### src/rtl/ram_arb_pkg.sv
// Shared constants for the RAM port arbiter: channel-ID width helper,
// read-latency bounds and the grant-statistics counter width.
package ram_arb_pkg;

  localparam int RD_LAT_MIN = 1;
  localparam int RD_LAT_MAX = 3;
  localparam int STAT_W     = 16;

  function automatic int CH_ID_W(input int num_ch);
    return (num_ch > 1) ? $clog2(num_ch) : 1;
  endfunction

endpackage

### src/rtl/rr_arbiter.sv
// Round-robin grant: search starts one past the last granted channel and the
// pointer moves only when the grant is taken (advance).
module rr_arbiter
  import ram_arb_pkg::*;
#(
  parameter int NUM_CH = 4
) (
  input  logic                          clk_i,
  input  logic                          rst_n_i,
  input  logic [NUM_CH-1:0]             req,
  output logic [NUM_CH-1:0]             grant,
  output logic [CH_ID_W(NUM_CH)-1:0]    grant_id,
  input  logic                          advance
);

  localparam int IDW = CH_ID_W(NUM_CH);

  logic [IDW-1:0] ptr_q, ptr_d;
  logic [IDW-1:0] idx;
  logic           found;

  always_comb begin
    grant    = '0;
    grant_id = '0;
    found    = 1'b0;
    idx      = '0;
    for (int i = 0; i < NUM_CH; i++) begin
      idx = IDW'((32'(ptr_q) + i) % NUM_CH);
      if (!found && req[idx]) begin
        found      = 1'b1;
        grant[idx] = 1'b1;
        grant_id   = idx;
      end
    end
  end

  always_comb begin
    ptr_d = ptr_q;
    if (advance) begin
      ptr_d = (grant_id == IDW'(NUM_CH - 1)) ? '0 : grant_id + IDW'(1);
    end
  end

  always_ff @(posedge clk_i or negedge rst_n_i) begin
    if (!rst_n_i) ptr_q <= '0;
    else          ptr_q <= ptr_d;
  end

endmodule

### src/rtl/ram_port_arb.sv
// Multi-channel single-port RAM arbiter with read-tag pipeline and response
// routing. Optional per-channel grant counters with RAM_ARB_STATS_EN.
module ram_port_arb
  import ram_arb_pkg::*;
#(
  parameter int NUM_CH = 4,
  parameter int ADDR_W = 13,
  parameter int DATA_W = 8,
  parameter int RD_LAT = 1
) (
  input  logic                       clk_clk,
  input  logic                       reset_reset_n,
  input  logic [NUM_CH-1:0]          req_valid,
  output logic [NUM_CH-1:0]          req_ready,
  input  logic [NUM_CH-1:0]          req_write,
  input  logic [NUM_CH*ADDR_W-1:0]   req_address,
  input  logic [NUM_CH*DATA_W-1:0]   req_writedata,
  output logic [NUM_CH-1:0]          rsp_valid,
  output logic [DATA_W-1:0]          rsp_readdata,
  output logic [ADDR_W-1:0]          ram_address,
  output logic                       ram_chipselect,
  output logic                       ram_clken,
  output logic                       ram_write,
  output logic [DATA_W-1:0]          ram_writedata,
  input  logic [DATA_W-1:0]          ram_readdata
`ifdef RAM_ARB_STATS_EN
  ,
  output logic [NUM_CH*STAT_W-1:0]   stat_grant_cnt
`endif
);

  localparam int IDW = CH_ID_W(NUM_CH);

  // Assert asynchronously, release two clk_clk edges after reset_reset_n rises.
  logic [1:0] rst_sync_q;
  logic       rst_n;

  always_ff @(posedge clk_clk or negedge reset_reset_n) begin
    if (!reset_reset_n) rst_sync_q <= '0;
    else                rst_sync_q <= {rst_sync_q[0], 1'b1};
  end
  assign rst_n = rst_sync_q[1];

  logic [NUM_CH-1:0] req_gated;
  logic [NUM_CH-1:0] grant;
  logic [IDW-1:0]    grant_id;
  logic              accept;

  assign req_gated = req_valid & {NUM_CH{rst_n}};
  assign req_ready = grant;
  assign accept    = |grant;

  rr_arbiter #(.NUM_CH(NUM_CH)) u_arb (
    .clk_i    (clk_clk),
    .rst_n_i  (rst_n),
    .req      (req_gated),
    .grant    (grant),
    .grant_id (grant_id),
    .advance  (accept)
  );

  logic [ADDR_W-1:0]     addr_q, addr_d;
  logic [DATA_W-1:0]     wdata_q, wdata_d;
  logic                  cs_q, cs_d;
  logic                  wr_q, wr_d;
  logic [IDW-1:0]        tag_q, tag_d;
  logic [RD_LAT-1:0]     pvld_q, pvld_d;
  logic [RD_LAT*IDW-1:0] pid_q, pid_d;

  // Tag rides alongside the RAM strobe, then shifts RD_LAT stages to meet the data.
  always_comb begin
    addr_d  = addr_q;
    wdata_d = wdata_q;
    cs_d    = accept;
    wr_d    = 1'b0;
    tag_d   = accept ? grant_id : tag_q;
    for (int c = 0; c < NUM_CH; c++) begin
      if (grant[c]) begin
        addr_d  = req_address[c*ADDR_W +: ADDR_W];
        wdata_d = req_writedata[c*DATA_W +: DATA_W];
        wr_d    = req_write[c];
      end
    end
    pvld_d = RD_LAT'({pvld_q, cs_q & ~wr_q});
    pid_d  = (RD_LAT*IDW)'({pid_q, tag_q});
  end

  always_ff @(posedge clk_clk or negedge rst_n) begin
    if (!rst_n) begin
      addr_q  <= '0;
      wdata_q <= '0;
      cs_q    <= 1'b0;
      wr_q    <= 1'b0;
      tag_q   <= '0;
      pvld_q  <= '0;
      pid_q   <= '0;
    end else begin
      addr_q  <= addr_d;
      wdata_q <= wdata_d;
      cs_q    <= cs_d;
      wr_q    <= wr_d;
      tag_q   <= tag_d;
      pvld_q  <= pvld_d;
      pid_q   <= pid_d;
    end
  end

  logic           rsp_hit;
  logic [IDW-1:0] rsp_id;

  assign rsp_hit        = pvld_q[RD_LAT-1];
  assign rsp_id         = pid_q[RD_LAT*IDW-1 -: IDW];
  assign rsp_valid      = rsp_hit ? (NUM_CH'(1) << rsp_id) : '0;
  assign rsp_readdata   = rsp_hit ? ram_readdata : '0;
  assign ram_address    = addr_q;
  assign ram_writedata  = wdata_q;
  assign ram_chipselect = cs_q;
  assign ram_write      = wr_q;
  assign ram_clken      = cs_q | (|pvld_q);

`ifdef RAM_ARB_STATS_EN
  logic [NUM_CH*STAT_W-1:0] stat_q, stat_d;

  always_comb begin
    stat_d = stat_q;
    for (int c = 0; c < NUM_CH; c++) begin
      if (grant[c] && (stat_q[c*STAT_W +: STAT_W] != '1)) begin
        stat_d[c*STAT_W +: STAT_W] = stat_q[c*STAT_W +: STAT_W] + STAT_W'(1);
      end
    end
  end

  always_ff @(posedge clk_clk or negedge rst_n) begin
    if (!rst_n) stat_q <= '0;
    else        stat_q <= stat_d;
  end

  assign stat_grant_cnt = stat_q;
`endif

endmodule

### config.mk
export PLATFORM = ihp-sg13g2
export DESIGN_NAME = ram_port_arb
export DESIGN_NICKNAME = d
export VERILOG_FILES = /design/src/rtl/ram_arb_pkg.sv /design/src/rtl/rr_arbiter.sv /design/src/rtl/ram_port_arb.sv
export SDC_FILE = /design/constraint.sdc
export NUM_CORES = 1
export LEC_CHECK = 0
export BUFFER_PORTS_ARGS = -buffer_cell sg13g2_buf_2
export CAP_MARGIN = 10
export CELL_PAD_IN_SITES_DETAIL_PLACEMENT = 1
export CELL_PAD_IN_SITES_GLOBAL_PLACEMENT = 1
export CORE_MARGIN = 20
export CORE_UTILIZATION = 30
export CTS_CLUSTER_DIAMETER = 100
export DETAILED_ROUTE_END_ITERATION = 16
export PLACE_DENSITY_LB_ADDON = 0.2
export SETUP_SLACK_MARGIN = 0.3
export SLEW_MARGIN = 20
export SYNTH_ARGS = -nofsm -noshare
export SYNTH_HDL_FRONTEND = slang
export SYNTH_SLANG_ARGS = --single-unit
### constraint.sdc
create_clock -name clk_clk -period 1.8 [get_ports clk_clk]
set_input_delay 0.09 -clock clk_clk [delete_from_list [all_inputs] [get_ports clk_clk]]
set_output_delay 0.09 -clock clk_clk [all_outputs]
set_load 0.02 [all_outputs]
== Word-level counts from Yosys, hierarchy flattened ==
Index checks and enable logic that the tools add are counted.

* Shift operators: 1
* Reductions and logical operators: 12
* Order comparisons: 8
* Bitwise logic cells: 7
* Equality and inequality tests: 1
* $add $sub $neg: 4
* Muxes and demuxes: 42

{| class="wikitable"
|+ Operator list
! operator !! number
|-
| two-way mux 13 bit || 4
|-
| two-way mux 8 bit || 5
|-
| two-way mux 4 bit || 5
|-
| two-way mux 1 bit || 15
|-
| less-than comparator 2 x 3 -> 1 bit (second input constant) || 4
|-
| OR 4 bit || 3
|-
| two-way mux 2 bit || 5
|-
| binary-select mux 1 bit (select 2 bit) || 4
|-
| demux 1 bit (select 2 bit) || 4
|-
| >= comparator 2 x 1 -> 1 bit (second input constant) || 4
|-
| logical AND 1 bit || 7
|-
| adder 2 x 1 -> 2 bit (second input constant) || 2
|-
| adder 2 bit (second input constant) || 2
|-
| bitwise AND 4 bit || 1
|-
| nonzero test 4 bit || 1
|-
| OR reduction 4 bit || 1
|-
| << shifter 1 x 2 -> 4 bit (first input constant) || 1
|-
| logical NOT 1 bit || 3
|-
| equality test 2 bit (second input constant) || 1
|-
| bitwise AND 1 bit || 1
|-
| inverter 1 bit || 1
|-
| OR 1 bit || 1
|}

* Logic and storage cells: 84
* Flip-flop bits (word level): 32

== Longest topological paths before layout ==
Gate-level depths: netlist (run 1).

* Depth in word-level cells: 17
* Mapped depth: 11

== Cells and area by module ==
Synthesis (run 1) repeated with hierarchy kept, for this count alone.

* Cell total of the unflattened synthesis: 215
* Area total of the unflattened synthesis: 3764.8 µm²

{| class="wikitable"
|+ By module, submodules not included
! module !! area an instance (µm²) !! sequential area each (µm²) !! cells each !! instances
|-
| ram_port_arb || 3369.3 || 1469.7 || 182 || 1
|-
| rr_arbiter || 395.4 || 98.0 || 33 || 1
|}

== Worst setup path after synthesis (run 1) ==
OpenSTA, ideal clock, no wires.

* Kind: register -> register
* From: register rst_sync_q[1]
* To: register addr_q[10] (netlist: ram_address[10])
* Stages on the path, launching flop included: 11
* Required time: 1.673 ns
* Library setup time: 0.127 ns
* Path slack: 0.056 ns
* Buffers on the path: 3
* Period minus slack after synthesis: 1.744 ns
* Arrival time: 1.616 ns
* Path through: dfrbpq_1 and2_1 o21ai_1 nand2_1 a221oi_1 buf_4 nor2_2 and2_1 buf_4 buf_8 a22oi_1

* Longest elaborated chain between the ends: 16
* Elaborated cells on any way between the ends: 29
* Those cells by class: mux (18); bitwise (4); reduce/logical (7)

{| class="wikitable"
|+ RTL lines
! item !! line !! RTL
|-
| start: declaration || ram_port_arb.sv:35 || <nowiki>logic [1:0] rst_sync_q;</nowiki>
|-
| start signal: assignment || ram_port_arb.sv:40 || <nowiki>else rst_sync_q <= {rst_sync_q[0], 1'b1};</nowiki>
|-
| bitwise AND 4 bit (*) || ram_port_arb.sv:49 || <nowiki>assign req_gated = req_valid & {NUM_CH{rst_n}};</nowiki>
|-
| binary-select mux 1 bit (select 2 bit) || rr_arbiter.sv:29 || <nowiki>if (!found && req[idx]) begin</nowiki>
|-
| two-way mux 1 bit (implied by the code) || rr_arbiter.sv:29 ||
|-
| two-way mux 1 bit || rr_arbiter.sv:29 ||
|-
| logical NOT 1 bit || rr_arbiter.sv:29 ||
|-
| logical AND 1 bit || rr_arbiter.sv:29 ||
|-
| two-way mux 1 bit || rr_arbiter.sv:29 ||
|-
| logical NOT 1 bit || rr_arbiter.sv:29 ||
|-
| logical AND 1 bit || rr_arbiter.sv:29 ||
|-
| two-way mux 1 bit || rr_arbiter.sv:29 ||
|-
| logical NOT 1 bit || rr_arbiter.sv:29 ||
|-
| logical AND 1 bit || rr_arbiter.sv:29 ||
|-
| two-way mux 4 bit (*) || rr_arbiter.sv:29 ||
|-
| two-way mux 13 bit (3 in a row) || ram_port_arb.sv:78 || <nowiki>if (grant[c]) begin</nowiki>
|-
| end signal: assignment || ram_port_arb.sv:98 || <nowiki>addr_q <= addr_d;</nowiki>
|-
| end: declaration || ram_port_arb.sv:62 || <nowiki>logic [ADDR_W-1:0] addr_q, addr_d;</nowiki>
|}

Mark *: on every way between the ends. The rest lies on a longest branch, timed or not. The select of a mux whose other input is x is not followed.
A chain may end at the register's enable or synchronous reset.

== Final worst setup path (run 1) ==
* From: register u_arb.ptr_q[1]
* To: register wdata_q[0] (netlist: ram_writedata[0])

* Longest elaborated chain between the ends: 15
* Elaborated cells on any way between the ends: 51
* Those cells by class: add/sub (3); order compare (8); mux (26); bitwise (3); reduce/logical (11)

{| class="wikitable"
|+ RTL lines
! item !! line !! RTL
|-
| start: declaration || rr_arbiter.sv:18 || <nowiki>logic [IDW-1:0] ptr_q, ptr_d;</nowiki>
|-
| start signal: assignment || rr_arbiter.sv:46 || <nowiki>else ptr_q <= ptr_d;</nowiki>
|-
| parallel branches: the longest is 11 deep, another holds less-than comparator 2 x 3 -> 1 bit || - ||
|-
| two-way mux 4 bit (*) || rr_arbiter.sv:29 ||
|-
| two-way mux 8 bit (3 in a row) || ram_port_arb.sv:78 ||
|-
| end signal: assignment || ram_port_arb.sv:99 || <nowiki>wdata_q <= wdata_d;</nowiki>
|-
| end: declaration || ram_port_arb.sv:63 || <nowiki>logic [DATA_W-1:0] wdata_q, wdata_d;</nowiki>
|}

Mark *: on every way between the ends. The select of a mux whose other input is x is not followed.

==> results of run 1 <==
what timing repair did:
| action | 4_1_cts | 5_1_grt |
|---|---|---|
| pin swaps | 3 | 30 |
| resized for setup | 25 | 56 |
| hold endpoints to repair | 0 | 2 |
| setup endpoints to repair | 28 | 28 |
| setup buffers | 5 | 20 |
| gates cloned | 0 | 0 |
| hold buffers | 0 | 1 |
cells in the final DEF, fill, tap and decap left out:
master / n
buf_2: 150
inv_1: 47
a22oi_1: 45
buf_1: 43
o21ai_1: 31
dfrbpq_1: 29
mux2_1: 22
buf_8: 18
a21oi_1: 14
a21oi_2: 14
buf_4: 14
and2_1: 13
nand2_1: 12
nor2_1: 6
nor2b_1: 5
nor2_2: 4
nand2b_1: 3
nor3_1: 3
nand3_1: 3
dfrbpq_2: 3
a221oi_1: 2
nand4_1: 2
or2_1: 2
buf_16: 2
nand3b_1: 1
inv_2: 1
nor3_2: 1
and4_1: 1
nor2b_2: 1
nor4_2: 1
xor2_1: 1
and2_2: 1
and3_1: 1
mux4_1: 1
a21o_1: 1
dlygate4sd3_1: 1
tiehi: 1
worst max path at each step:
| stage | end | cells past startpoint |
|---|---|---|
| final | ram_writedata[0] | 12 |
| after global routing | ram_writedata[5] | 9 |
| after floorplan | ram_address[10] | 10 |
| after CTS | req_ready[2] | 9 |
| after detailed placement | ram_address[12] | 10 |
| after global placement | ram_address[4] | 10 |
registers in the layout, summed over array words and instances, names as in the netlist:
signal,flops
pid_d,2
pid_q,2
pvld_q,1
ram_address,13
ram_chipselect,1
ram_write,1
ram_writedata,8
rst_sync_q,2
u_arb.ptr_q,2
metal layers:
layer / wire, µm / global-route usage / vias to the layer above
Metal4: 237 / 0.000925 / 0
Metal5: 0 / 0 / -
Metal3: 6410 / 0.118 / 37
Metal2: 7570 / 0.184 / 1273
Metal1: - / - / 1454
where the power goes:
part | total, mW | switching, mW | internal, mW
registers | 1.55 | 0.126 | 1.42
clock network | 0.422 | 0.196 | 0.226
logic | 2.19 | 1.11 | 1.08
total | 4.16 | 1.43 | 2.73
worst max-delay path, stage by stage (launching register included):
cell and delay [ns]:
dfrbpq_2 0.22, buf_8 0.10, nor2_2 0.06, and4_1 0.16
a221oi_1 0.05, buf_2 0.12, o21ai_1 0.16, buf_2 0.15
buf_8 0.10, buf_16 0.08, a21oi_2 0.05, o21ai_1 0.06
a22oi_1 0.07
kinds of logic (layout without fill, tap and decap cells):
family	Yosys count	after routing	share of synthesized area
XOR/XNOR	1	1	0.00346
flip-flops	32	32	0.373
other	1	1	0.00173
AND/OR/NAND/NOR	60	60	0.126
multiplexers	23	23	0.104
buffers and inverters	77	276	0.138
AO/OA/AOI/OAI	107	107	0.254
cell type report:
class                   count  area (µm²)  share of cell area
inverters                  48         263              0.0411
multi-input cells         191        2160               0.336
repair buffers            212        2230               0.347
tie cells                   1        7.26             0.00113
flip-flops and latches     32        1570               0.246
clock buffers              16         181              0.0283
metrics by stage:
stage	instances	utilization	power [mW]	setup slack, ns	instance area [µm²]
2_1_floorplan	301	-	2.74	0.321	4200
3_3_place_gp	458	0.413	3.28	0.0729	5530
3_5_place_dp	458	0.413	3.30	0.0880	5530
4_1_cts	479	0.438	3.83	0.277	5870
5_1_grt	500	0.478	4.42	0.149	6410
6_report	500	0.478	4.16	0.284	6410
==> metrics.md, run 1 <==
| Metric | Value |
|---|---|
| Cell variety after synth | 30 |
| PwrDens | 649 nW/µm² |
| Worst-path maximum fanout | 8 |
| Fmax | 0.660 GHz |
| Height of the die | 158 µm |
| CP required | 1.90 ns |
| TNS Setup | 0 ns |
| Leakage | 434 nW |
| Post-detail-place hpwl | 11.4 mm |
| Tapcells | 0 |
| Post-Syn Instances | 301 |
| First-pass DRT Iterations | 4 |
| WL per Instance | 28.4 µm |
| Synth cell count leaders | inv_1 (48), a22oi_1 (45), dfrbpq_1 (32) |
| CORE AREA | 13,400 µm² |
| Number of global-route vias before repair | 2,950 |
| Min cycle time layout | 1.52 ns |
| Slew @ Worst Pin | 0.214 ns |
| Row cnt | 30 |
| RSZ-0062 raised after global routing | yes |
| Max VDD drop | 8.22 mV |
| DRC violations left | 0 |
| Clock Latency Late Sink | 0.23 ns |
| Synth Net Count | 403 |
| Final wirelength | 14.2 mm |
| Final nets | 597 |
| Syn avg cell area | 14.0 µm² |
| Final hold vios | 0 |
| Routed Antenna Nets | 0 |
| Initial Util | 0.314 |
| CP endpoint kind | flip-flop |
| Synthesized area | 4200 µm² |
| Die ar. | 25,100 µm² |
| Status | finished, final reports clean |
| ANT cells | 0 |
| Overall via count from detail_route | 2,764 |
| RR Startpoint | u_arb.ptr_q[1] |
| Synth top area cells | dfrbpq_1 (37%), a22oi_1 (12%), mux2_1 (9.5%) |
| Hold EP | ram_write |
| H-tree depth | 3 |
| Leading cell type by number of instances after synthesis | inv_1 |
| Main flop type after synthesis | dfrbpq_1 |
| Max Cap Viol | 0 |
| GRT Overall Usage | 0.0739 |
| Cell depth of the worst flop-to-flop path | 12 |
| Max-fanout violation count | 0 |
| Clock sink count | 32 |
| # setup viols final | 0 |
| Register-to-Register Setup Slack | 0.28 ns |
| Share of the synthesized area in the top cell type | 0.373 |
| Clk slew on worst S/H paths | 0.05 ns |
| Crit start category | flip-flop |
| TritonCTS Buffers | 9 |
| Global-route wire length before repair | 20.2 mm |
| TritonCTS clock tree | built |
| DRT iter0 DRCs | 112 |
| #FFs+latches synth | 32 |
| Slew Viols, Final | 0 |
| I/O Buffers | 141 |
| CTS max path bufs | 2 |
| Antenna violations before repair | 0 |
| WHS | 0.0576 ns |
| Crit. Startpoint | u_arb.ptr_q[1] |
| Clk_skew | 0.00913 ns |
| Min-delay worst type | primary input to flip-flop |
| Part of the cycle the worst path needs | 0.842 |
| Relative slew slack | 0.915 |
| Sequential element share of the synthesized area | 0.373 |
| Largest net degree at the start of global routing | 9 |
| Share of post-route cells with drive strength above 1 | 0.420 |
| Placer Congestion | 0.542 |
| Grt total ovfl | 0 |
| R2R Path End | ram_writedata[0] |
| Yosys warns | 1 |
| Arr. time, crit path | 1.62 ns |
| Fill count | 999 |
| Via density | 5.53 |
| Area leader, netlist | dfrbpq_1 |
| Ports | 142 |
| Root Buffer | buf_4 |
| Hold Path Cell Cnt | 3 |
| CP Class | flip-flop to flip-flop |
| Die Wd | 158 µm |
| Min-delay src | req_write[2] |
| Area grow syn2layout | 52.5% |
No activity file was read; power rests on OpenSTA's default activity.
==> run 2, diff against run 1 <==
==> constraint.sdc (replaced) <==
create_clock -name clk_clk -period 1.5 [get_ports clk_clk]
set_input_delay 0.075 -clock clk_clk [delete_from_list [all_inputs] [get_ports clk_clk]]
set_output_delay 0.075 -clock clk_clk [all_outputs]
set_load 0.02 [all_outputs]
==> run 2 against run 1 <==
Routed wire length up 3.0%. Sequential power up 20%. Combinational power increased by 32%. Count of clock-buffer cells in the layout unchanged. Highest routed layer unchanged.
==> metrics.md, run 2 (synthesized netlist as in run 1, its figures left out) <==
| Metric | Value |
|---|---|
| Switching power | 1.76 mW |
| CTS max path bufs | 2 |
| Register area | 1570 µm² |
| Status | finished, final reports clean |
| Placer Congestion | 0.548 |
| Routed Antenna Nets | 0 |
| GRT Overall Usage | 0.0775 |
| Slew @ Worst Pin | 0.256 ns |
| TritonCTS clock tree | built |
| Max-fanout violation count | 0 |
| Most frequent cells in the layout | buf_2 (150), inv_1 (46), a22oi_1 (45), buf_1 (42), o21ai_1 (31) |
| Final wirelength | 14.6 mm |
| Clk slew on worst S/H paths | 0.04 ns |
| Final Instance Count excl. Fillers | 510 |
| Internal | 3.51 mW |
| Max Cap Viol | 0 |
| WHS | 0.0562 ns |
| Leakage | 425 nW |
| DRT iter0 DRCs | 176 |
| Clock Latency Late Sink | 0.23 ns |
| Area grow syn2layout | 58.2% |
| Part of the cycle the worst path needs | 0.987 |
| Clk_skew | 0.00851 ns |
| Switching portion of total power | 0.334 |
| Slew Viols, Final | 0 |
| Number of global-route vias before repair | 2,966 |
| PwrDens | 792 nW/µm² |
| Final hold vios | 0 |
| Antenna violations before repair | 0 |
| CP required | 1.61 ns |
| Metal2 wire length | 8.02 mm |
| CORE AREA | 13,400 µm² |
| Fill count | 979 |
| Post-detail-place hpwl | 11.8 mm |
| RSZ-0062 raised after global routing | yes |
| Relative slew slack | 0.898 |
| Row cnt | 30 |
| Metal4 WL post-DR | 153 µm |
| Inst Count DP | 473 |
| H-tree depth | 3 |
| Largest net degree at the start of global routing | 9 |
| Grt total ovfl | 0 |
| Height of the die | 158 µm |
| Most common cell after layout, fill and taps aside | buf_2 |
| Ports | 142 |
| Root Buffer | buf_4 |
| DRC violations left | 0 |
| Fmax | 0.676 GHz |
| Via density | 5.55 |
| Tapcells | 0 |
| Multi-input logic area | 2110 µm² |
| Crit start category | flip-flop |
| Sequential fraction of design power | 0.353 |
| Clock sink count | 32 |
| Overall via count from detail_route | 2,828 |
| Arr. time, crit path | 1.59 ns |
| Clock share of power | 0.096 |
| TritonCTS Buffers | 9 |
| Global-route wire length before repair | 20.8 mm |
| Initial Util | 0.314 |
| Max reg flops | 13 |
| I/O Buffers | 141 |
| CP Class | flip-flop to flip-flop |
| Min-delay worst type | primary input to flip-flop |
| DR top layer | Metal4 |
| Share of post-route cells with drive strength above 1 | 0.424 |
| Worst-path maximum fanout | 5 |
| ANT cells | 0 |
| WL per Instance | 28.7 µm |
| CP endpoint kind | flip-flop |
| Min cycle time layout | 1.48 ns |
| # setup viols final | 0 |
| First-pass DRT Iterations | 4 |
| Metal3 WL post-DR | 6.47 mm |
| Combinational share of power | 0.551 |
| Final nets | 607 |
| Die ar. | 25,100 µm² |
| Die Wd | 158 µm |
| Max VDD drop | 11.7 mV |
-- run 2: cell types whose count changed in the layout (fill, tap and decap cells not counted), sizes merged --
cell and delta:
buf +10
-- run 2: worst paths after layout --
kind                                 from  cells after the start  slack, ns        endpoint
max                        u_arb.ptr_q[0]                     11       0.02  u_arb.ptr_q[0]
min reg2reg                 rst_sync_q[0]                      0       0.20   rst_sync_q[1]
min                          req_write[0]                      3       0.06       ram_write
max in group asynchronous   rst_sync_q[1]                      3       0.40  ram_address[1]
min in group asynchronous   reset_reset_n                      2       0.38   rst_sync_q[1]
max reg2reg                u_arb.ptr_q[0]                     11       0.02  u_arb.ptr_q[0]
-- run 2: repair_timing --
| action | 4_1_cts | 5_1_grt |
|---|---|---|
| setup buffers | 17 | 3 |
| endpoints found under the hold margin | 0 | 2 |
| hold buffers | 0 | 1 |
| pin swaps | 22 | 19 |
| gates resized for setup | 57 | 24 |
| endpoints found under the setup margin | 31 | 31 |
-- run 2: metrics by stage --
step                      setup WS (ns)  power [mW]  setup TNS (ns)  area (µm²)  utilization
after floorplan                  0.0233        3.30               0        4220            -
after global placement           0.0133        4.08               0        5740        0.428
after detailed placement        -0.0646        4.13          -0.783        5740        0.428
after CTS                        0.0284        5.06               0        6400        0.478
after global routing            -0.0972        5.57           -1.68        6650        0.496
final                            0.0200        5.26               0        6650        0.496
-- run 2: critical path: stages (launching register included) --
cell	delay, ns
dfrbpq_2	0.23
buf_8	0.09
nor2b_2	0.03
o21ai_1	0.12
nand2_1	0.07
a221oi_1	0.22
buf_8	0.16
nor2_2	0.05
buf_2	0.10
buf_1	0.07
a22oi_1	0.12
a21o_1	0.10
-- run 2: cell type report --
type                    count  share of cell area
tie cells                   1             0.00109
multi-input cells         191               0.318
repair buffers            222               0.377
flip-flops and latches     32               0.237
inverters                  48              0.0404
clock buffers              16              0.0273
-- run 2: power groups by stage --
stage          registers (mW)  logic, mW  clock network (mW)
2_1_floorplan            1.99       1.31                   0
3_3_place_gp             1.85       2.23                   0
3_5_place_dp             1.86       2.27                   0
4_1_cts                  1.86       2.68               0.520
5_1_grt                  1.89       3.12               0.561
6_report                 1.86       2.90               0.507
-- run 2: routing by layer --
metal | vias to the layer above | global-route usage
Metal5 | - | 0
Metal2 | 1309 | 0.201
Metal3 | 38 | 0.118
Metal4 | 0 | 0
Metal1 | 1481 | -
==> run 3, diff against run 2 <==
--- a/config.mk
+++ b/config.mk
@@ -13,7 +13,7 @@
 export CORE_UTILIZATION = 30
 export CTS_CLUSTER_DIAMETER = 100
 export DETAILED_ROUTE_END_ITERATION = 16
-export PLACE_DENSITY_LB_ADDON = 0.2
+export PLACE_DENSITY_LB_ADDON = 0.1
 export SETUP_SLACK_MARGIN = 0.3
 export SLEW_MARGIN = 20
 export SYNTH_ARGS = -nofsm -noshare
==> run 3 against run 2 <==
Combinational power is 4% lower. Core utilization fell by 0.60 points. Register-to-register slack hardly changed. Largest power group unchanged.
==> metrics.md, run 3 (synthesized netlist as in run 1, its figures left out) <==
| Metric | Value |
|---|---|
| Status | finished, final reports clean |
| RSZ-0062 raised after global routing | yes |
| Share of post-route cells with drive strength above 1 | 0.417 |
| RR Startpoint | u_arb.ptr_q[0] |
| Die ar. | 25,100 µm² |
| Part of the cycle the worst path needs | 0.995 |
| Metal4 GRT Util | 0 |
| Finished Cell Area | 6570 µm² |
| PwrDens | 781 nW/µm² |
| Crit start category | flip-flop |
| First-pass DRT Iterations | 4 |
| Root Buffer | buf_4 |
| TritonCTS clock tree | built |
| Final wirelength | 14.2 mm |
| Dpl cell area | 5770 µm² |
| Slew Viols, Final | 0 |
| Critical-path cell list | buf_8, o21ai_1, nor2_2, nand2_2, a221oi_1, buf_4, buf_16, mux2_1, o21ai_1, a22oi_1 |
| Cell depth of the worst flop-to-flop path | 10 |
| Area grow syn2layout | 56.3% |
| Grt Metal3 use | 0.117 |
| CP endpoint | ram_address[6] |
| Routed Antenna Nets | 0 |
| # setup viols final | 0 |
| Final hold vios | 0 |
| Slew @ Worst Pin | 0.239 ns |
| CP dominant cell by count | o21ai_1 |
| Max-fanout violation count | 0 |
| DRC violations left | 0 |
| Global-route wire length before repair | 20.7 mm |
| Relative slew slack | 0.904 |
| I/O Buffers | 141 |
| Crit. path cell count | 10 |
| Slowest stage cell on the critical path | dfrbpq_2 |
| Most common cell after layout, fill and taps aside | buf_2 |
| Height of the die | 158 µm |
| Register-to-Register Setup Slack | 0.007 ns |
| Grt total ovfl | 0 |
| Largest net degree at the start of global routing | 9 |
| Clock Latency Late Sink | 0.23 ns |
| Via density | 5.39 |
| Fill count | 1,008 |
| Min cycle time layout | 1.49 ns |
| Ports | 142 |
| Leakage | 425 nW |
| CORE AREA | 13,400 µm² |
| Clk slew on worst S/H paths | 0.04 ns |
| GRT Overall Usage | 0.0754 |
| TritonCTS Buffers | 9 |
| Arr. time, crit path | 1.59 ns |
| Fin util | 0.491 |
| Clock sink count | 32 |
| Placer Congestion | 0.550 |
| WL per Instance | 27.6 µm |
| Final nets | 612 |
| Tapcells | 0 |
| CP bufs+invs | 3 |
| CP endpoint kind | flip-flop |
| CP Class | flip-flop to flip-flop |
| R2R Path End | ram_address[6] |
| Critical path's top delay family | compound AO/OA/AOI/OAI gates |
| Most frequent cells in the layout | buf_2 (158), buf_1 (52), inv_1 (47), a22oi_1 (45), o21ai_1 (31) |
| Min-delay worst type | primary input to asynchronous set/reset pin |
| Clk_skew | 0.00679 ns |
| Max Cap Viol | 0 |
| Max reg flops | 13 |
| Post-detail-place hpwl | 11.7 mm |
| Die Wd | 158 µm |
| Worst path max stage delay | 0.22 ns |
| Antenna violations before repair | 0 |
| Fmax | 0.670 GHz |
| CP required | 1.60 ns |
| Max VDD drop | 15.9 mV |
| Routing usage on Metal2 | 0.193 |
| Number of global-route vias before repair | 2,938 |
| Crit. Startpoint | u_arb.ptr_q[0] |
| Initial Util | 0.314 |
| Row cnt | 30 |
| DRT iter0 DRCs | 141 |
| Overall via count from detail_route | 2,775 |
| H-tree depth | 3 |
| Gr busiest metal | Metal2 |
| Worst-path maximum fanout | 8 |
| ANT cells | 0 |
| CTS max path bufs | 2 |
==> run 3: stage by stage <==
stage               setup slack [ns]  TNS [ns]  cells  hold slack, ns  power (mW)
floorplan                     0.0233         0    301           0.172        3.30
global placement              0.0232         0    476           0.187        4.11
detailed placement           -0.0114   -0.0114    476           0.185        4.15
CTS                           0.0471         0    509          0.0105        4.99
global route                 -0.0929     -1.49    515         0.00209        5.45
finish                       0.00676         0    515          0.0208        5.13
==> run 3: power breakdown <==
part | internal, mW | switching [mW]
clock network | 0.271 | 0.215
logic | 1.43 | 1.36
registers | 1.71 | 0.147
total | 3.41 | 1.72
==> run 3: layer usage <==
layer,share of wire,routed length (µm)
Metal4,0.014,201
Metal3,0.45,6410
Metal5,0,0
Metal2,0.54,7620
==> run 3: final cells by class <==
type                            instances  area, µm²  area share
Clock buffer                           16        181      0.0276
Inverter                               48        263      0.0401
Multi-Input combinational cell        191       2140       0.325
Sequential cell                        32       1570       0.240
Tie cell                                1       7.26     0.00110
Timing Repair Buffer                  227       2410       0.367
==> run 3: timing repair <==
action / CTS / global route
endpoints found under the setup margin: 31 / 31
pin swaps: 30 / 10
resized for setup: 48 / 15
endpoints found under the hold margin: 0 / 0
hold buffers: 0 / 0
setup buffers: 17 / 6
==> run 3: worst min-delay path by stage <==
stage / startpoint / endpoint / slack, ns
floorplan: reset_reset_n / rst_sync_q[0] / 0.17
global placement: rst_sync_q[0] / rst_sync_q[1] / 0.19
detailed placement: rst_sync_q[0] / rst_sync_q[1] / 0.18
CTS: reset_reset_n / rst_sync_q[0] / 0.01
global route: reset_reset_n / rst_sync_q[0] / 0.002
finish: reset_reset_n / rst_sync_q[0] / 0.02
